This design was run with modified .lib files in place of the original ASAP7 PDK's. Gate delays, capacitances and power were changed (see the excerpt below), so these are not the results of the original ASAP7. The PDK's .lef, .gds and wire RC files are unchanged.

**config.mk**
```make
export PLATFORM = asap7
export DESIGN_NAME = wheel_step_gen
export DESIGN_NICKNAME = d
export VERILOG_FILES = /design/src/rtl/wheel_step_gen.sv
export SDC_FILE = /design/constraint.sdc
export NUM_CORES = 1
export LEC_CHECK = 0
export BUFFER_PORTS_ARGS = -buffer_cell BUFx4_ASAP7_75t_R
export CAP_MARGIN = 5
export CORE_MARGIN = 2.5
export CORE_UTILIZATION = 41
export CORNER = TC
export DETAILED_ROUTE_END_ITERATION = 12
export SLEW_MARGIN = 20
export SYNTH_ARGS = -nofsm -noshare
export SYNTH_HDL_FRONTEND = slang
export SYNTH_SLANG_ARGS = --single-unit
export TC_NLDM_LIB_FILES = /design/modified/asap7sc7p5t_AO_RVT_TT_nldm_211120.lib /design/modified/asap7sc7p5t_INVBUF_RVT_TT_nldm_220122.lib /design/modified/asap7sc7p5t_OA_RVT_TT_nldm_211120.lib /design/modified/asap7sc7p5t_SIMPLE_RVT_TT_nldm_211120.lib /design/modified/asap7sc7p5t_SEQ_RVT_TT_nldm_220123.lib
```
**constraint.sdc**
```tcl
# times in ps, capacitances in fF
create_clock -name clk -period 1080 [get_ports clk]
set_input_delay 54 -clock clk [delete_from_list [all_inputs] [get_ports clk]]
set_output_delay 54 -clock clk [all_outputs]
set_load 0.5 [all_outputs]
```
**src/rtl/wheel_step_gen.sv**
```systemverilog
// Hall-sensor revolution timing: measures the wheel period and emits STEPS angular slot strobes.
// Define HALL_DEBOUNCE_EN to insert the DEBOUNCE-cycle hall input filter after the synchronizer.
module wheel_step_gen #(
    parameter int STEPS    = 8,
    parameter int CNT_W    = 32,
    parameter int DEBOUNCE = 50000,
    parameter int TIMEOUT  = 100000000
) (
    input  logic                     clk,
    input  logic                     rst_n,
    input  logic                     hall_in,
    output logic                     step,
    output logic [$clog2(STEPS)-1:0] slot,
    output logic                     rev,
    output logic                     stalled,
    output logic [CNT_W-1:0]         period
);
    localparam int                SLOT_W    = $clog2(STEPS);
    localparam logic [CNT_W-1:0]  TIMEOUT_C = CNT_W'(TIMEOUT);
    localparam logic [SLOT_W-1:0] LAST_SLOT = SLOT_W'(STEPS - 1);

    if (STEPS < 2 || STEPS > 256 || (STEPS & (STEPS - 1)) != 0) begin : g_bad_steps
        $error("wheel_step_gen: STEPS must be a power of two in 2..256");
    end
    if (DEBOUNCE < 1 || TIMEOUT < 1) begin : g_bad_timing
        $error("wheel_step_gen: DEBOUNCE and TIMEOUT must be at least 1");
    end

    typedef enum logic [1:0] {
        STALL,
        SYNC,
        RUN
    } state_t;

    state_t            state;
    state_t            state_n;
    logic              hall_s1;
    logic              hall_s2;
    logic              hall_filt;
    logic              hall_filt_d;
    logic              index;
    logic              timeout_hit;
    logic [CNT_W-1:0]  pcnt;
    logic [CNT_W-1:0]  timer;
    logic [CNT_W-1:0]  timer_n;
    logic [CNT_W-1:0]  shifted;
    logic [CNT_W-1:0]  interval;
    logic [CNT_W-1:0]  period_n;
    logic [SLOT_W-1:0] slot_n;
    logic              step_n;
    logic              rev_n;

    // Synchronizer resets to the idle (magnet absent) level so reset release never fakes an index.
    always_ff @(posedge clk or negedge rst_n) begin
        if (!rst_n) begin
            hall_s1 <= 1'b1;
            hall_s2 <= 1'b1;
        end else begin
            hall_s1 <= hall_in;
            hall_s2 <= hall_s1;
        end
    end

`ifdef HALL_DEBOUNCE_EN
    localparam int DB_W = (DEBOUNCE > 1) ? $clog2(DEBOUNCE) : 1;

    logic [DB_W-1:0] db_cnt;

    always_ff @(posedge clk or negedge rst_n) begin
        if (!rst_n) begin
            hall_filt <= 1'b1;
            db_cnt    <= '0;
        end else if (hall_s2 == hall_filt) begin
            db_cnt <= '0;
        end else if (db_cnt == DB_W'(DEBOUNCE - 1)) begin
            hall_filt <= hall_s2;
            db_cnt    <= '0;
        end else begin
            db_cnt <= db_cnt + 1'b1;
        end
    end
`else
    assign hall_filt = hall_s2;
`endif

    always_ff @(posedge clk or negedge rst_n) begin
        if (!rst_n) begin
            hall_filt_d <= 1'b1;
        end else begin
            hall_filt_d <= hall_filt;
        end
    end

    assign index = hall_filt_d & ~hall_filt;

    // pcnt saturates so a stopped wheel never wraps into a bogus short period.
    always_ff @(posedge clk or negedge rst_n) begin
        if (!rst_n) begin
            pcnt <= '0;
        end else if (index) begin
            pcnt <= '0;
        end else if (pcnt < TIMEOUT_C) begin
            pcnt <= pcnt + 1'b1;
        end
    end

    assign timeout_hit = (pcnt >= TIMEOUT_C - 1'b1);
    assign shifted     = period >> SLOT_W;
    assign interval    = (shifted == '0) ? CNT_W'(1) : shifted;

    always_ff @(posedge clk or negedge rst_n) begin
        if (!rst_n) begin
            state   <= STALL;
            step    <= 1'b0;
            rev     <= 1'b0;
            slot    <= '0;
            timer   <= '0;
            period  <= '0;
            stalled <= 1'b1;
        end else begin
            state   <= state_n;
            step    <= step_n;
            rev     <= rev_n;
            slot    <= slot_n;
            timer   <= timer_n;
            period  <= period_n;
            stalled <= (state_n != RUN);
        end
    end

    // Index has priority over both timer expiry and timeout; the last slot absorbs the remainder.
    always_comb begin
        state_n  = state;
        step_n   = 1'b0;
        rev_n    = index;
        slot_n   = slot;
        timer_n  = timer;
        period_n = period;
        case (state)
            STALL: begin
                slot_n  = '0;
                timer_n = '0;
                if (index) begin
                    state_n = SYNC;
                end
            end
            SYNC: begin
                if (index) begin
                    state_n  = RUN;
                    period_n = pcnt + 1'b1;
                    step_n   = 1'b1;
                    slot_n   = '0;
                    timer_n  = '0;
                end else if (timeout_hit) begin
                    state_n = STALL;
                end
            end
            RUN: begin
                if (index) begin
                    period_n = pcnt + 1'b1;
                    step_n   = 1'b1;
                    slot_n   = '0;
                    timer_n  = '0;
                end else if (timeout_hit) begin
                    state_n = STALL;
                    slot_n  = '0;
                    timer_n = '0;
                end else if (slot != LAST_SLOT) begin
                    if (timer == interval - 1'b1) begin
                        step_n  = 1'b1;
                        timer_n = '0;
                        slot_n  = slot + 1'b1;
                    end else begin
                        timer_n = timer + 1'b1;
                    end
                end
            end
            default: begin
                state_n = STALL;
            end
        endcase
    end

endmodule

```
**asap7_excerpts/config.mk**
```make
# Excerpt of asap7/config.mk
# The design's config.mk overrides what is set with ?=.
export DONT_USE_CELLS          = *x1p*_ASAP7* *xp*_ASAP7*
export DONT_USE_CELLS          += SDF* ICG*
export MIN_ROUTING_LAYER       ?= M2
export MIN_CLK_ROUTING_LAYER   ?= M4
export MAX_ROUTING_LAYER       ?= M7
```
**asap7_excerpts/tech.lef**
```lef
# Excerpt of asap7/lef/asap7_tech_1x_201209.lef
LAYER M1
  TYPE ROUTING ;
  DIRECTION VERTICAL ;
  PITCH 0.036 ;
  WIDTH 0.018 ;
END M1
LAYER M2
  TYPE ROUTING ;
  DIRECTION HORIZONTAL ;
  WIDTH 0.018 ;
  PITCH 0.045 0.036 ;
END M2
LAYER M3
  TYPE ROUTING ;
  DIRECTION VERTICAL ;
  PITCH 0.036 ;
  WIDTH 0.018 ;
END M3
LAYER M4
  TYPE ROUTING ;
  DIRECTION HORIZONTAL ;
  PITCH 0.048 ;
  WIDTH 0.024 ;
END M4
LAYER M5
  TYPE ROUTING ;
  DIRECTION VERTICAL ;
  PITCH 0.048 ;
  WIDTH 0.024 ;
END M5
LAYER M6
  TYPE ROUTING ;
  DIRECTION HORIZONTAL ;
  PITCH 0.064 ;
  WIDTH 0.032 ;
END M6
LAYER M7
  TYPE ROUTING ;
  DIRECTION VERTICAL ;
  PITCH 0.064 ;
  WIDTH 0.032 ;
  TYPE ROUTING ;
  DIRECTION VERTICAL ;
END M7
# Excerpt of asap7/lef/asap7sc7p5t_28_R_1x_220121a.lef
SITE asap7sc7p5t
  CLASS CORE ;
  SIZE 0.054 BY 0.270 ;
END asap7sc7p5t
```
**asap7_excerpts/setRC.tcl**
```tcl
# Excerpt of asap7/setRC.tcl
# kohm/um and fF/um, for estimates until the routed wires are extracted.
set_layer_rc -layer M2 -resistance 4.62311E-02 -capacitance 1.84542E-01
set_layer_rc -layer M3 -resistance 3.63251E-02 -capacitance 1.53955E-01
set_layer_rc -layer M4 -resistance 2.03083E-02 -capacitance 1.89434E-01
set_layer_rc -layer M5 -resistance 1.93005E-02 -capacitance 1.71593E-01
set_layer_rc -layer M6 -resistance 1.18619E-02 -capacitance 1.76146E-01
set_layer_rc -layer M7 -resistance 1.25311E-02 -capacitance 1.47030E-01
set_wire_rc -signal -resistance 3.23151E-02 -capacitance 1.73323E-01
set_wire_rc -clock -resistance 5.13971E-02 -capacitance 1.44549E-01
```
**asap7_excerpts/modified/cells.lib**
```liberty
/* modified .lib: these are not the original PDK's values */
/* Excerpt of the modified library that the flow read. Cells: for some kinds of gate, the type with
   the most instances after synthesis (run 1). It also covers part of the worst setup path after
   layout (run 1). Delay tables are given for some arcs of that path, cut to the rows and columns
   near its slews and loads. Where several tables fit an arc's edges, the slowest sets its delay;
   tables that set no delay on this path are left out. Further tables are examples, with their first
   few index points only. Units and nominal conditions, the same in each file, are given once. Other
   cells, attributes and tables are omitted. */
/* /design/modified/asap7sc7p5t_AO_RVT_TT_nldm_211120.lib (modified) */
library (asap7sc7p5t_AO_RVT_TT_nldm_211120) {
  delay_model : table_lookup;
  capacitive_load_unit (1,ff);
  leakage_power_unit : "1pW";
  time_unit : "1ps";
  voltage_unit : "1V";
  nom_voltage : 0.7;
  lu_table_template (delay_template_7x7_x1) {
    variable_1 : input_net_transition;
    variable_2 : total_output_net_capacitance;
  }
  cell (AO21x1_ASAP7_75t_R) {
    area : 0.08748;
    leakage_power () {
      value : 196.559;
    }
    pin (Y) {
      direction : output;
      function : "(A1 * A2) + (B)";
      max_capacitance : 46.08;
      timing () {
        related_pin : "A1";
        timing_sense : positive_unate;
        timing_type : combinational;
        cell_rise (delay_template_7x7_x1) {
          index_1 ("5, 10");
          index_2 ("0.72, 1.44");
          values ( \
            "19.3528, 23.1512", \
            "20.6387, 24.4353" \
          );
        }
      }
    }
    pin (A1) {
      direction : input;
      capacitance : 0.617188;
    }
    pin (A2) {
      direction : input;
      capacitance : 0.632722;
    }
    pin (B) {
      direction : input;
      capacitance : 0.633518;
    }
  }
}
/* /design/modified/asap7sc7p5t_INVBUF_RVT_TT_nldm_220122.lib (modified) */
library (asap7sc7p5t_INVBUF_RVT_TT_nldm_211120) {
  lu_table_template (delay_template_7x7_x1) {
    variable_1 : input_net_transition;
    variable_2 : total_output_net_capacitance;
  }
  power_lut_template (power_template_7x7_x1) {
    variable_1 : input_transition_time;
    variable_2 : total_output_net_capacitance;
  }
  cell (BUFx2_ASAP7_75t_R) {
    area : 0.0729;
    leakage_power () {
      value : 229.196;
    }
    pin (Y) {
      direction : output;
      function : "A";
      max_capacitance : 92.16;
      timing () {
        related_pin : "A";
        timing_sense : positive_unate;
        timing_type : combinational;
        cell_rise (delay_template_7x7_x1) {
          index_1 ("5, 10, 20");
          index_2 ("1.44, 2.88");
          values ( \
            "22.1094, 26.4382", \
            "24.4303, 28.6681", \
            "28.6479, 32.9143" \
          );
        }
      }
      internal_power () {
        related_pin : "A";
        rise_power (power_template_7x7_x1) {
          index_1 ("5, 10");
          index_2 ("1.44, 2.88, 5.76");
          values ( \
            "0.137296, 0.143862, 0.149791", \
            "0.134417, 0.140438, 0.147152" \
          );
        }
      }
    }
    pin (A) {
      direction : input;
      capacitance : 0.443452;
    }
  }
  cell (INVx1_ASAP7_75t_R) {
    area : 0.04374;
    leakage_power () {
      value : 130.455;
    }
    pin (Y) {
      direction : output;
      function : "!A";
      max_capacitance : 46.08;
      timing () {
        related_pin : "A";
        timing_sense : negative_unate;
        timing_type : combinational;
        cell_rise (delay_template_7x7_x1) {
          index_1 ("5, 10, 20");
          index_2 ("0.72, 1.44");
          values ( \
            "7.11436, 10.1365", \
            "8.96034, 11.9644", \
            "11.941, 15.7267" \
          );
        }
      }
    }
    pin (A) {
      direction : input;
      capacitance : 0.545537;
    }
  }
}
/* /design/modified/asap7sc7p5t_OA_RVT_TT_nldm_211120.lib (modified) */
library (asap7sc7p5t_OA_RVT_TT_nldm_211120) {
  lu_table_template (delay_template_7x7_x1) {
    variable_1 : input_net_transition;
    variable_2 : total_output_net_capacitance;
  }
  cell (OA211x2_ASAP7_75t_R) {
    area : 0.11664;
    pin (Y) {
      direction : output;
      function : "(A1 * B * C) + (A2 * B * C)";
      max_capacitance : 92.16;
      timing () {
        related_pin : "A2";
        timing_sense : positive_unate;
        timing_type : combinational;
        cell_fall (delay_template_7x7_x1) {
          index_1 ("80, 160");
          index_2 ("1.44, 2.88, 5.76");
          values ( \
            "77.8094, 83.8031, 93.3417", \
            "100.02, 106.504, 116.533" \
          );
        }
      }
    }
    pin (A1) {
      direction : input;
      capacitance : 0.429521;
    }
    pin (A2) {
      direction : input;
      capacitance : 0.454879;
    }
    pin (B) {
      direction : input;
      capacitance : 0.346555;
    }
    pin (C) {
      direction : input;
      capacitance : 0.35592;
    }
  }
  cell (OA21x2_ASAP7_75t_R) {
    area : 0.10206;
    leakage_power () {
      value : 245.394;
    }
    pin (Y) {
      direction : output;
      function : "(A1 * B) + (A2 * B)";
      max_capacitance : 92.16;
    }
    pin (A1) {
      direction : input;
      capacitance : 0.488122;
    }
    pin (A2) {
      direction : input;
      capacitance : 0.514704;
    }
    pin (B) {
      direction : input;
      capacitance : 0.503936;
    }
  }
}
/* /design/modified/asap7sc7p5t_SIMPLE_RVT_TT_nldm_211120.lib (modified) */
library (asap7sc7p5t_SIMPLE_RVT_TT_nldm_211120) {
  lu_table_template (delay_template_7x7_x1) {
    variable_1 : input_net_transition;
    variable_2 : total_output_net_capacitance;
  }
  power_lut_template (power_template_7x7_x1) {
    variable_1 : input_transition_time;
    variable_2 : total_output_net_capacitance;
  }
  cell (AND3x1_ASAP7_75t_R) {
    area : 0.08748;
    leakage_power () {
      value : 138.041;
    }
    pin (Y) {
      direction : output;
      function : "(A * B * C)";
      max_capacitance : 46.08;
    }
    pin (A) {
      direction : input;
      capacitance : 0.560267;
    }
    pin (B) {
      direction : input;
      capacitance : 0.525364;
    }
    pin (C) {
      direction : input;
      capacitance : 0.524675;
    }
  }
  cell (AND3x2_ASAP7_75t_R) {
    area : 0.10206;
    pin (Y) {
      direction : output;
      function : "(A * B * C)";
      max_capacitance : 92.16;
      timing () {
        related_pin : "A";
        timing_sense : positive_unate;
        timing_type : combinational;
        cell_rise (delay_template_7x7_x1) {
          index_1 ("80, 160");
          index_2 ("1.44, 2.88, 5.76");
          values ( \
            "81.3389, 89.1567, 102.029", \
            "102.533, 110.692, 123.488" \
          );
        }
      }
    }
    pin (A) {
      direction : input;
      capacitance : 0.560935;
    }
    pin (B) {
      direction : input;
      capacitance : 0.523265;
    }
    pin (C) {
      direction : input;
      capacitance : 0.554908;
    }
  }
  cell (NAND2x1_ASAP7_75t_R) {
    area : 0.08748;
    leakage_power () {
      value : 171.523;
    }
    pin (Y) {
      direction : output;
      function : "(!A) + (!B)";
      max_capacitance : 46.08;
      timing () {
        related_pin : "A";
        timing_sense : negative_unate;
        timing_type : combinational;
        cell_rise (delay_template_7x7_x1) {
          index_1 ("5, 10");
          index_2 ("0.72, 1.44, 2.88");
          values ( \
            "17.0184, 21.8797, 31.3614", \
            "19.8317, 24.8526, 34.3026" \
          );
        }
      }
    }
    pin (A) {
      direction : input;
      capacitance : 0.871361;
    }
    pin (B) {
      direction : input;
      capacitance : 0.871491;
    }
  }
  cell (NOR2x1_ASAP7_75t_R) {
    area : 0.08748;
    leakage_power () {
      value : 187.924;
    }
    pin (Y) {
      direction : output;
      function : "(!A * !B)";
      max_capacitance : 46.08;
      timing () {
        related_pin : "A";
        timing_sense : negative_unate;
        timing_type : combinational;
        cell_rise (delay_template_7x7_x1) {
          index_1 ("5, 10");
          index_2 ("0.72, 1.44");
          values ( \
            "12.9146, 16.8187", \
            "15.0069, 18.9418" \
          );
        }
      }
    }
    pin (A) {
      direction : input;
      capacitance : 1.12152;
    }
    pin (B) {
      direction : input;
      capacitance : 1.13924;
    }
  }
  cell (OR3x1_ASAP7_75t_R) {
    area : 0.08748;
    leakage_power () {
      value : 226.221;
    }
    pin (Y) {
      direction : output;
      function : "(A) + (B) + (C)";
      max_capacitance : 46.08;
    }
    pin (A) {
      direction : input;
      capacitance : 0.526443;
    }
    pin (B) {
      direction : input;
      capacitance : 0.492225;
    }
    pin (C) {
      direction : input;
      capacitance : 0.49248;
    }
  }
  cell (OR5x1_ASAP7_75t_R) {
    area : 0.11664;
    pin (Y) {
      direction : output;
      function : "(A) + (B) + (C) + (D) + (E)";
      max_capacitance : 46.08;
      timing () {
        related_pin : "E";
        timing_sense : positive_unate;
        timing_type : combinational;
        cell_fall (delay_template_7x7_x1) {
          index_1 ("10, 20");
          index_2 ("1.44, 2.88");
          values ( \
            "71.9819, 82.255", \
            "74.6467, 84.9113" \
          );
        }
      }
    }
    pin (A) {
      direction : input;
      capacitance : 0.459828;
    }
    pin (B) {
      direction : input;
      capacitance : 0.418004;
    }
    pin (C) {
      direction : input;
      capacitance : 0.416525;
    }
    pin (D) {
      direction : input;
      capacitance : 0.417086;
    }
    pin (E) {
      direction : input;
      capacitance : 0.45029;
    }
  }
  cell (TIEHIx1_ASAP7_75t_R) {
    area : 0.04374;
    leakage_power () {
      value : 1.48185;
    }
    pin (H) {
      direction : output;
      function : "1";
    }
  }
  cell (XOR2x2_ASAP7_75t_R) {
    area : 0.16038;
    leakage_power () {
      value : 342.192;
    }
    pin (Y) {
      direction : output;
      function : "(A * !B) + (!A * B)";
      max_capacitance : 92.16;
      timing () {
        related_pin : "B";
        timing_sense : negative_unate;
        timing_type : combinational;
        when : "A";
        cell_fall (delay_template_7x7_x1) {
          index_1 ("20, 40, 80");
          index_2 ("1.44, 2.88");
          values ( \
            "49.9403, 54.9348", \
            "55.4993, 60.4939", \
            "63.0943, 68.1377" \
          );
        }
      }
      internal_power () {
        related_pin : "B";
        when : "!A";
        rise_power (power_template_7x7_x1) {
          index_1 ("5, 10");
          index_2 ("1.44, 2.88");
          values ( \
            "0.144583, 0.149105", \
            "0.142537, 0.147308" \
          );
        }
      }
    }
    pin (A) {
      direction : input;
      capacitance : 1.13263;
    }
    pin (B) {
      direction : input;
      capacitance : 1.1956;
    }
  }
}
/* /design/modified/asap7sc7p5t_SEQ_RVT_TT_nldm_220123.lib (modified) */
library (asap7sc7p5t_SEQ_RVT_TT_nldm_220123) {
  lu_table_template (delay_template_7x7) {
    variable_1 : input_net_transition;
    variable_2 : total_output_net_capacitance;
  }
  power_lut_template (passive_power_template_7x1) {
    variable_1 : input_transition_time;
  }
  cell (DFFASRHQNx1_ASAP7_75t_R) {
    area : 0.37908;
    leakage_power () {
      value : 559.797;
    }
    pin (QN) {
      direction : output;
      function : "IQN";
      max_capacitance : 46.08;
      timing () {
        related_pin : "CLK";
        timing_sense : non_unate;
        timing_type : rising_edge;
        cell_rise (delay_template_7x7) {
          index_1 ("20, 40, 80");
          index_2 ("5.76, 11.52, 23.04");
          values ( \
            "143.977, 185.528, 263.927", \
            "153.515, 195.025, 273.692", \
            "167.029, 208.569, 287.184" \
          );
        }
      }
    }
    pin (CLK) {
      direction : input;
      capacitance : 0.384206;
      internal_power () {
        when : "(!D * !RESETN * !SETN * !QN)";
        rise_power (passive_power_template_7x1) {
          index_1 ("5, 10, 20");
          values ( \
            "0.18691, 0.184876, 0.18146" \
          );
        }
      }
    }
    pin (D) {
      direction : input;
      capacitance : 0.466194;
    }
    pin (RESETN) {
      direction : input;
      capacitance : 0.614026;
    }
    pin (SETN) {
      direction : input;
      capacitance : 0.895944;
    }
    ff (IQN,IQNN) {
      clear : "!SETN";
      clocked_on : "CLK";
      next_state : "!D";
      preset : "!RESETN";
    }
  }
}
```
The following results are with the modified .lib, not the original.
**Cells and area after synthesis (run 1), for the excerpt's cell types**

Instances and area:

| cell type | number | area of all instances (sq um) |
|---|---|---|
| DFFASRHQNx1 | 107 | 40.562 |
| BUFx2 | 73 | 5.322 |
| INVx1 | 67 | 2.931 |
| AND3x1 | 55 | 4.811 |
| NAND2x1 | 46 | 4.024 |
| XOR2x2 | 43 | 6.896 |
| AO21x1 | 39 | 3.412 |
| OR3x1 | 37 | 3.237 |
| OA21x2 | 36 | 3.674 |
| NOR2x1 | 29 | 2.537 |
| OA211x2 | 22 | 2.566 |
| OR5x1 | 14 | 1.633 |
| AND3x2 | 1 | 0.102 |
| TIEHIx1 | 1 | 0.044 |
| types not in the excerpt (22) | 213 | 25.092 |
| all cells | 783 | 106.842 |

**Worst setup path after layout (run 1), arc by arc**

Extracted parasitics: loads include the wires, and delays are computed at the effective capacitance, not at the whole load.

- Path type: register -> register
- Clock arrival at the launching flip-flop: 87.2 ps

Arc by arc:

| cell type | pins | transitions | wire delay to the input (ps) | input transition (ps) | fanout | output load (fF) | arc delay (ps) |
|---|---|---|---|---|---|---|---|
| DFFASRHQNx1 | CLK -> QN | rise -> rise | 0.0 | 39.1 | 8 | 6.08 | 155.2 |
| AND3x2 | A -> Y | rise -> rise | 0.4 | 115.1 | 6 | 4.58 | 106.0 |
| AND2x2 | B -> Y | rise -> rise | 0.2 | 55.5 | 14 | 11.04 | 93.4 |
| AND3x1 | A -> Y | rise -> rise | 2.6 | 102.6 | 5 | 3.42 | 95.1 |
| AND4x1 | C -> Y | rise -> rise | 0.3 | 67.9 | 2 | 2.55 | 87.4 |
| XOR2x2 | B -> Y | rise -> fall | 0.2 | 58.5 | 1 | 0.62 | 56.1 |
| OR4x1 | A -> Y | fall -> fall | 0.0 | 15.8 | 1 | 0.62 | 47.0 |
| OR5x1 | E -> Y | fall -> fall | 0.1 | 18.4 | 3 | 1.81 | 76.8 |
| OA21x2 | A2 -> Y | fall -> fall | 0.2 | 34.7 | 32 | 21.42 | 94.8 |
| OA211x2 | A2 -> Y | fall -> fall | 9.4 | 127.9 | 1 | 0.71 | 87.9 |

- Arrival time: 1000.3 ps
- Required time: 1160.6 ps
- Path slack: 160.3 ps

The following results are with the modified .lib, not the original.
==> flow_summary.json, run 1 <==
{
  "slowest_stage": "DFFASRHQNx1",
  "crit_cells": 9,
  "gp_congestion": 0.570,
  "hold_viol": 0,
  "m2_length_um": 916,
  "synthFlopType": "DFFASRHQNx1",
  "finalSetupTns_ps": 0,
  "drt-pass1-iter-count": 3,
  "maxCapViolCount": 0,
  "slew_viol_final": 0,
  "cts_htree_levels": 3,
  "wl_m3_mm": 1.16,
  "cp_top_family": "simple AND/OR/NAND/NOR gates",
  "peakVddDrop_uv": 1080,
  "drive_gt1_frac": 0.303,
  "die_h_um": 21.1,
  "wl_per_cell_um": 2.29,
  "detail-route-antenna-nets": 0,
  "pwr_density_cell_nw_per_um2": 2220,
  "io_buffers": 40,
  "clock_latency_ps": 91,
  "fmax_mhz": 1090,
  "r2r_start": "period[3]$_DFFE_PN0P_",
  "whs_ps": 5.35,
  "regArea_um2": 40.6,
  "num_rows": 59,
  "end_kind": "register",
  "ff2ff_path_depth": 9,
  "routed_via_density": 7.28,
  "power.total_mw": 0.258,
  "crit_path_max_incr_delay_ps": 155,
  "via_count": 7235,
  "setup_viol": 0,
  "slew_headroom": 0.437,
  "synth_top_cell_area_share": 0.380,
  "grt_usage": 0.0591,
  "period_needed_ps": 920,
  "ys_seq_area_frac": 0.380,
  "ctsHoldBuffers": 7,
  "areaGrowthSynthToFinish_pct": 8.87,
  "clkTransAtPathRegs_ps": 44,
  "synth_seq_cells": 107,
  "max_slew.worst_pin.slew_ps": 180,
  "start_kind": "register",
  "skew_ps": 9.34,
  "core_um2": 256,
  "crit_start": "period[3]$_DFFE_PN0P_",
  "grt_pass1_vias": 6344,
  "io-pin-count": 41,
  "rsz0062_at_grt": "false",
  "initial_core_util": 0.417,
  "clkSinkCount": 107,
  "grt-ovfl-total": 0,
  "crit_chain": "AND3x2, AND2x2, AND3x1, AND4x1, XOR2x2, OR4x1, OR5x1, OA21x2, OA211x2",
  "clock_path_buffers": 2,
  "cp.required_ps": 1161,
  "diodes": 0,
  "async_flop_share": 1.00,
  "cts_root_buf": "BUFx4",
  "yosysWarnings": 1,
  "outcome": "complete, no violations",
  "synthesis.area_um2": 107,
  "synth_area_leader_cell": "DFFASRHQNx1",
  "fin_crit_sh": 0.852,
  "critical_path.max_fanout": 32,
  "path_buf_inv": 0,
  "cts_buffers": 9,
  "die_width_um": 21.1,
  "synth_common_cells": "DFFASRHQNx1, BUFx2, INVx1, AND3x1, NAND2x1",
  "m4_length_um": 157,
  "post-place-ws_ps": 184,
  "leakage_nw": 164,
  "worst_ep_arrival_time_ps": 1000,
  "grt_pass1_wl_mm": 3.45,
  "setup_ws_ps": 160,
  "dr.first_iter.drc_count": 145,
  "nets": 874,
  "cts_setup_buffers": 0,
  "grt_max_degree": 54,
  "fill_cells": 1351,
  "critical_path_class": "register to register",
  "avgSynthCellArea_um2": 0.136,
  "synth.most_common_cell": "DFFASRHQNx1",
  "drc": 0,
  "cts_tree": "built",
  "postSynthCellCount": 783,
  "synthTopCellsByArea": "DFFASRHQNx1, XOR2x2, BUFx2, XNOR2x2, AND3x1",
  "hpwlAfterDp_mm": 1.72,
  "min_path_type": "input pin to asynchronous set/reset pin",
  "multi_input_area_um2": 56.9,
  "die_area_um2": 447,
  "route.final.wire_length_mm": 2.27,
  "ys_types": 36
}
placed cells by master (no fill, tap or decap), types with 2 or more instances in the layout:
cell type    synthesis  final
AOI211x1             2      2
BUFx2               73      6
OR5x1               14     14
NAND3x1              6      6
OAI21x1             27     27
XNOR2x2             32     32
BUFx4                0     49
NOR3x1               2      2
OR3x1               37     37
NOR2x1              29     29
OR2x2               28     28
DFFASRHQNx1        107    107
INVx1               67     67
AO31x2               3      3
OA21x2              36     36
TIEHIx1              1    107
XOR2x2              43     43
OR4x1               21     21
OA211x2             22     22
AND4x1              27     27
NAND2x1             46     46
AND3x1              55     55
AO21x1              39     39
BUFx3                7      7
AND5x1              18     18
AOI21x1              2      2
AND2x2              25     25
AO221x1              3      3
through the flow:
stage | util | instances | cell area [um^2]
after floorplan | - | 889 | 111
after global placement | 0.442 | 971 | 113
after detailed placement | 0.442 | 971 | 113
after CTS | 0.454 | 994 | 116
after global routing | 0.454 | 994 | 116
final | 0.454 | 994 | 116
flip-flops by register name (all words and copies together) (netlist names):
register,cells
hall_filt,1
hall_filt_d,1
hall_s1,1
pcnt,32
period,32
rev,1
slot,3
stalled,1
state,2
step,1
timer,32
report_power, final:
group	switching, mW	internal (mW)
combinational	0.0810	0.0541
clock	0.0394	0.0196
sequential	0.00857	0.0552
per-layer routing:
layer  global-route usage  vias to the layer above  part of all wire
M7                      0                        -                 0
M6                      0                        0                 0
M5                0.00937                        0             0.016
M4                 0.0143                       46             0.069
M3                  0.124                      332              0.51
M2                  0.138                     4121              0.40
M1                      -                     2736                 -
layout make-up:
type	instances	share of cell area
multi-input cells	525	0.489
flip-flops and latches	107	0.349
repair buffers	54	0.0454
tie cells	107	0.0402
well taps	118	0.0296
inverters	67	0.0252
clock inverters	6	0.0108
clock buffers	10	0.0107
tightest hold or removal path: stages:
cell and delay [ps]:
BUFx2 17, BUFx2 20, BUFx2 21, BUFx4 38
final timing paths:
kind	endpoint	slack, ps
max	timer[15]$_DFFE_PN0P_	160
min	hall_filt$_DFF_PN1_	5
max reg2reg	timer[15]$_DFFE_PN0P_	160
min reg2reg	hall_filt$_DFF_PN1_	75
max in group asynchronous	period[23]$_DFFE_PN0P_	956
min in group clk	hall_s1$_DFF_PN1_	21
kinds of logic after synthesis:
| family | Yosys count | share of synthesized area |
|---|---|---|
| and+or+nand+nor | 311 | 0.276 |
| other | 1 | 0.000409 |
| buffers and inverters | 150 | 0.0871 |
| AOI/OAI and AO/OA | 138 | 0.142 |
| xor gates and xnor gates | 76 | 0.114 |
| DFF | 107 | 0.380 |
Note: power is estimated with default switching activity, not from simulation.
==> run 2, diff against run 1 <==
- ABC_AREA: not set -> 1
The following results are with the modified .lib, not the original.
==> run 2 against run 1 <==
Net effect:
- flip-flop and latch count did not move
- clock power shrank 5.4%
- count of clock-buffer cells in the layout did not move
- first-iteration DRC count decreased by 15%
- area after synthesis increased by 6.1%
- non-clock buffer count shrank 3
- register-to-register slack gained 44 ps
- hold slack lost 0.79 ps
- critical path depth increased by 6
- maximum frequency rose by 5.0%
- critical path type unchanged
- largest cell class unchanged
==> flow_summary.json, run 2 <==
{
  "outcome": "complete, no violations",
  "postSynthCellCount": 889,
  "period_needed_ps": 876,
  "rsz0062_at_grt": "false",
  "regArea_um2": 40.6,
  "dpl_cell_area_um2": 123,
  "synthSimpleGateAreaFrac": 0.261,
  "grt_pass1_wl_mm": 3.57,
  "clock_path_buffers": 2,
  "maxCapViolCount": 0,
  "synthTopCellsByArea": "DFFASRHQNx1, NOR2x1, INVx1, XOR2x2, NAND2x1",
  "io-pin-count": 41,
  "die_area_um2": 468,
  "dpl.cell_count": 1125,
  "clkPwrFrac": 0.184,
  "end_kind": "register",
  "min_path_type": "input pin to asynchronous set/reset pin",
  "async_flop_share": 1.00,
  "pwr_density_cell_nw_per_um2": 2420,
  "die_width_um": 21.6,
  "hpwlAfterDp_mm": 1.80,
  "cp.required_ps": 1138,
  "path_buf_inv": 2,
  "crit_path_max_incr_delay_ps": 159,
  "cts_setup_buffers": 0,
  "leakage_nw": 172,
  "synth_top_cell_area_share": 0.358,
  "dr.first_iter.drc_count": 123,
  "whs_ps": 4.56,
  "via_count": 7436,
  "grt_usage": 0.0600,
  "route.final.wire_length_mm": 2.26,
  "nets": 1025,
  "synth_common_cells": "INVx1, NOR2x1, DFFASRHQNx1, NAND2x1, AO21x1",
  "avgSynthCellArea_um2": 0.127,
  "yosys.area_share.xor_xnor": 0.0835,
  "fmax_mhz": 1140,
  "cp_top_family": "simple AND/OR/NAND/NOR gates",
  "synth_compound_area_frac": 0.197,
  "critical_path.max_fanout": 19,
  "p_int_mw": 0.127,
  "share_comb_of_total_power": 0.576,
  "hold_viol": 0,
  "synth_seq_cells": 107,
  "detail-route-antenna-nets": 0,
  "synthesis.area_um2": 113,
  "clkSinkCount": 107,
  "instances_no_fill": 1147,
  "grt_pass1_vias": 6864,
  "final_common_cell": "INVx1",
  "ys_seq_area_frac": 0.358,
  "areaGrowthSynthToFinish_pct": 10.6,
  "fill_cells": 1513,
  "r2r_slack_ps": 204,
  "wl_per_cell_um": 1.97,
  "cts_root_buf": "BUFx4",
  "critical_path_class": "register to register",
  "crit_chain": "NAND2x2, NOR2x1, NAND2x2, NOR2x2, AOI21x1, NAND3x2, INVx4, AOI21x1, NOR2x1, NOR2x1, NAND2x1, NOR3x1, AOI21x1, INVx5, AOI211x1",
  "setup_viol": 0,
  "fin_crit_sh": 0.811,
  "reg.largest.list": "pcnt x32, period x32, timer x32",
  "max_slew.worst_pin.slew_ps": 229,
  "slowest_stage": "DFFASRHQNx1",
  "grt_max_degree": 67,
  "routed_via_density": 6.48,
  "drt-pass1-iter-count": 3,
  "ys_types": 37,
  "die_h_um": 21.6,
  "synth_area_leader_cell": "DFFASRHQNx1",
  "multi_input_area_um2": 61.3,
  "grt-ovfl-total": 0,
  "drive_gt1_frac": 0.184,
  "synthFlopType": "DFFASRHQNx1",
  "slew_viol_final": 0,
  "start_kind": "register",
  "skew_ps": 7.99,
  "yosysWarnings": 1,
  "clock_latency_ps": 90,
  "core_um2": 269,
  "pwr-share-seq": 0.239,
  "synth.most_common_cell": "INVx1",
  "synth_comb_area_leader": "simple AND/OR/NAND/NOR gates",
  "initial_core_util": 0.422,
  "cts_htree_levels": 3,
  "worst_ep_arrival_time_ps": 933,
  "slew_headroom": 0.283,
  "p_sw_frac": 0.581,
  "diodes": 0,
  "r2r_start": "period[13]$_DFFE_PN0P_",
  "ff2ff_path_depth": 15,
  "r2r_end": "timer[15]$_DFFE_PN0P_",
  "io_buffers": 40,
  "p_sw_mw": 0.176,
  "postLayoutCellArea_um2": 125,
  "finalSetupTns_ps": 0,
  "cts_tree": "built",
  "cts_buffers": 9,
  "gp_congestion": 0.548,
  "peakVddDrop_uv": 883,
  "synth_fa_ha_area_frac": 0,
  "drc": 0,
  "clkTransAtPathRegs_ps": 43,
  "num_rows": 60,
  "layout_common_cells": "INVx1, NOR2x1, DFFASRHQNx1, TIEHIx1, NAND2x1"
}
run 2: changes by cell type after synthesis, moves of 26 or more:
cell,change
INVx1,+112
NOR2x1,+109
BUFx2,-51
AOI21x1,+45
AND3x1,-31
OR2x2,-26
run 2: power groups by stage:
stage,clock (mW),sequential [mW],combinational [mW]
2_1_floorplan,0,0.0686,0.157
3_3_place_gp,0,0.0743,0.175
3_5_place_dp,0,0.0745,0.176
4_1_cts,0.0580,0.0725,0.177
5_1_grt,0.0609,0.0734,0.186
6_report,0.0558,0.0725,0.175
run 2: logic make-up after synthesis:
group                     Yosys count
and+or+nand+nor                   306
buffers and inverters             218
AOI/OAI and AO/OA                 198
DFF                               107
xor gates and xnor gates           59
other                               1
run 2: worst max path at each step:
stage | slack [ps] | start | cells past startpoint | endpoint
floorplan | 310 | period[13]$_DFFE_PN0P_ | 16 | timer[10]$_DFFE_PN0P_
global placement | 215 | period[13]$_DFFE_PN0P_ | 15 | timer[17]$_DFFE_PN0P_
detailed placement | 205 | period[13]$_DFFE_PN0P_ | 15 | timer[19]$_DFFE_PN0P_
CTS | 199 | period[13]$_DFFE_PN0P_ | 15 | timer[15]$_DFFE_PN0P_
global route | 159 | period[13]$_DFFE_PN0P_ | 15 | timer[16]$_DFFE_PN0P_
finish | 204 | period[13]$_DFFE_PN0P_ | 15 | timer[15]$_DFFE_PN0P_
run 2: per-layer routing:
layer / vias up / GRT usage / wire length [um]
M6: 0 / 0 / 0
M2: 4205 / 0.135 / 908
M1: 2950 / - / -
M3: 234 / 0.130 / 1190
M7: - / 0 / 0
M4: 47 / 0.0132 / 111
M5: 0 / 0.0119 / 52
run 2: worst reg2reg max path, stage delays in order, from the launching register on:
cell and delay [ps]:
DFFASRHQNx1 159, NAND2x2 58, NOR2x1 48, NAND2x2 56, NOR2x2 38, AOI21x1 74, NAND3x2 81, INVx4 29
AOI21x1 21, NOR2x1 24, NOR2x1 21, NAND2x1 29, NOR3x1 30, AOI21x1 85, INVx5 59, AOI211x1 34
run 2: stage by stage:
step | total power [mW] | worst slack, ps | util
floorplan | 0.225 | 310 | -
global placement | 0.250 | 215 | 0.457
detailed placement | 0.251 | 205 | 0.457
CTS | 0.307 | 199 | 0.467
global route | 0.320 | 159 | 0.467
finish | 0.303 | 204 | 0.467
run 2: layout make-up:
cell class | count | share of cell area
flip-flops and latches | 107 | 0.324
tie cells | 107 | 0.0373
well taps | 120 | 0.0279
clock inverters | 6 | 0.00849
clock buffers | 10 | 0.00791
multi-input cells | 563 | 0.489
inverters | 183 | 0.0650
repair buffers | 51 | 0.0405
run 2: timing repair:
action,4_1_cts,5_1_grt
hold buffers,6,0
gates resized for setup,0,0
endpoints found under the hold margin,42,0
==> run 3, diff against run 2 <==
- clock period: 1080 -> 740 ps (I/O delays scaled with it)
The following results are with the modified .lib, not the original.
==> run 3 against run 2 <==
Net effect:
- wire length is 3.3% higher
- die area did not move
- non-clock buffer count rose by 67
- via count up 3.6%
- clock power rose by 39%
- clock skew down 0.46 ps
- first-iteration DRC count down 18%
- combinational power is 66% higher
- power rose by 54%
- global-route usage up 0.13 points
- critical endpoint is now timer[25]$_DFFE_PN0P_
- largest cell class unchanged
==> flow_summary.json, run 3 (synthesized netlist as in run 2, its figures left out) <==
{
  "outcome": "complete, no violations",
  "gp_congestion": 0.550,
  "final_common_cell": "INVx1",
  "dr.first_iter.drc_count": 101,
  "die_area_um2": 468,
  "layout_common_cells": "INVx1, NOR2x1, DFFASRHQNx1, TIEHIx1, BUFx3",
  "drive_gt1_frac": 0.239,
  "grt-ovfl-total": 0,
  "drt-pass1-iter-count": 4,
  "max_slew.worst_pin.slew_ps": 214,
  "grt_pass1_vias": 7010,
  "grt_pass1_wl_mm": 3.65,
  "critical_path.max_fanout": 19,
  "cts_root_buf": "BUFx4",
  "r2r_slack_ps": 31,
  "nets": 1092,
  "clkTransAtPathRegs_ps": 40,
  "worst_ep_arrival_time_ps": 768,
  "cp_top_family": "simple AND/OR/NAND/NOR gates",
  "cts_buffers": 9,
  "hold_viol": 0,
  "route.final.wire_length_mm": 2.33,
  "r2r_start": "period[29]$_DFFE_PN0P_",
  "critical_path_class": "register to register",
  "core_um2": 269,
  "die_width_um": 21.6,
  "via_count": 7701,
  "peakVddDrop_uv": 1190,
  "drc": 0,
  "end_kind": "register",
  "cts_tree": "built",
  "hpwlAfterDp_mm": 1.87,
  "maxCapViolCount": 0,
  "critPathMostFrequentCell": "NOR2x1",
  "io-pin-count": 41,
  "routed_via_density": 6.34,
  "grt_usage": 0.0613,
  "r2r_end": "timer[25]$_DFFE_PN0P_",
  "crit_start": "period[29]$_DFFE_PN0P_",
  "grt_max_degree": 55,
  "leakage_nw": 194,
  "io_buffers": 40,
  "fill_cells": 1528,
  "reg.largest.list": "pcnt x32, period x32, timer x32",
  "slew_viol_final": 0,
  "pwr_density_cell_nw_per_um2": 3530,
  "cts_htree_levels": 3,
  "crit_path_max_incr_delay_ps": 126,
  "cp-endpoint": "timer[25]$_DFFE_PN0P_",
  "slowest_stage": "DFFASRHQNx1",
  "path_buf_inv": 2,
  "diodes": 0,
  "skew_ps": 7.54,
  "detail-route-antenna-nets": 0,
  "areaGrowthSynthToFinish_pct": 16.2,
  "fmax_mhz": 1410,
  "clock_latency_ps": 89,
  "fin_crit_sh": 0.958,
  "period_needed_ps": 709,
  "wl_per_cell_um": 1.92,
  "min_path_type": "input pin to register",
  "ff2ff_path_depth": 14,
  "cp.required_ps": 799,
  "slew_headroom": 0.332,
  "crit_cells": 14,
  "die_h_um": 21.6,
  "power.total_mw": 0.465,
  "clkSinkCount": 107,
  "num_rows": 60,
  "clock_path_buffers": 2,
  "crit_chain": "NAND2x2, NOR2x1, NAND2x1, NOR2x2, OR4x1, NOR2x1, AND2x2, AOI211x1, NAND2x1, NOR2x1, AOI21x1, BUFx5, INVx6, AOI211x1",
  "whs_ps": 7.85,
  "setup_viol": 0,
  "initial_core_util": 0.422,
  "start_kind": "register"
}
-- run 3: cell count changes in the layout (fill, tap and decap cells not counted), sizes merged --
cell / previous run / this run
BUF: 61 / 127
INV: 187 / 188
-- run 3: worst min-delay path by stage --
stage / cells past startpoint / slack (ps) / startpoint / end
floorplan: 0 / -9 / rst_n / hall_filt$_DFF_PN1_
global placement: 1 / 50 / hall_in / hall_s1$_DFF_PN1_
detailed placement: 1 / 50 / hall_in / hall_s1$_DFF_PN1_
CTS: 4 / 3 / hall_in / hall_s1$_DFF_PN1_
global route: 4 / 0.8 / hall_in / hall_s1$_DFF_PN1_
finish: 4 / 8 / hall_in / hall_s1$_DFF_PN1_
-- run 3: cell type report --
class                           count  area, um^2  share of cell area
Multi-Input combinational cell    563        61.6               0.468
Clock buffer                        9       0.919             0.00698
Clock inverter                      7        1.06             0.00808
Timing Repair Buffer              118        11.2              0.0849
Tie cell                          107        4.68              0.0355
Tap cell                          120        3.50              0.0266
Inverter                          183        8.19              0.0622
Sequential cell                   107        40.6               0.308
-- run 3: layer usage --
metal / wire, um / track usage / part of all wire / up-vias
M6: 0 / 0 / 0 / 0
M7: 0 / 0 / 0 / -
M2: 962 / 0.140 / 0.41 / 4333
M3: 1210 / 0.132 / 0.52 / 243
M5: 44 / 0.0104 / 0.019 / 0
M1: - / - / - / 3084
M4: 114 / 0.0133 / 0.049 / 41
-- run 3: what timing repair did --
action	4_1_cts	5_1_grt
endpoints found under the setup margin	3	39
pin swaps	1	20
setup buffers	1	23
hold buffers	8	0
hold endpoints to repair	58	0
-- run 3: metrics by stage --
| stage | setup TNS [ps] | util | instances | instance area, um^2 | setup slack [ps] |
|---|---|---|---|---|---|
| 2_1_floorplan | -80.8 | - | 995 | 118 | -8.08 |
| 3_3_place_gp | 0 | 0.471 | 1166 | 126 | 11.3 |
| 3_5_place_dp | 0 | 0.471 | 1166 | 126 | 2.07 |
| 4_1_cts | 0 | 0.481 | 1191 | 129 | 5.20 |
| 5_1_grt | -5.49 | 0.490 | 1214 | 132 | -2.80 |
| 6_report | 0 | 0.490 | 1214 | 132 | 30.7 |
-- run 3: power breakdown --
part	switching, mW	internal [mW]	leakage, nW
Combinational	0.194	0.0960	159
Clock	0.0561	0.0213	3.90
Sequential	0.0103	0.0875	30.3
-- run 3: tightest hold or removal path, delay by kind of cell --
kind / cells / cell delay, ps
buf+inv: 4 / 96
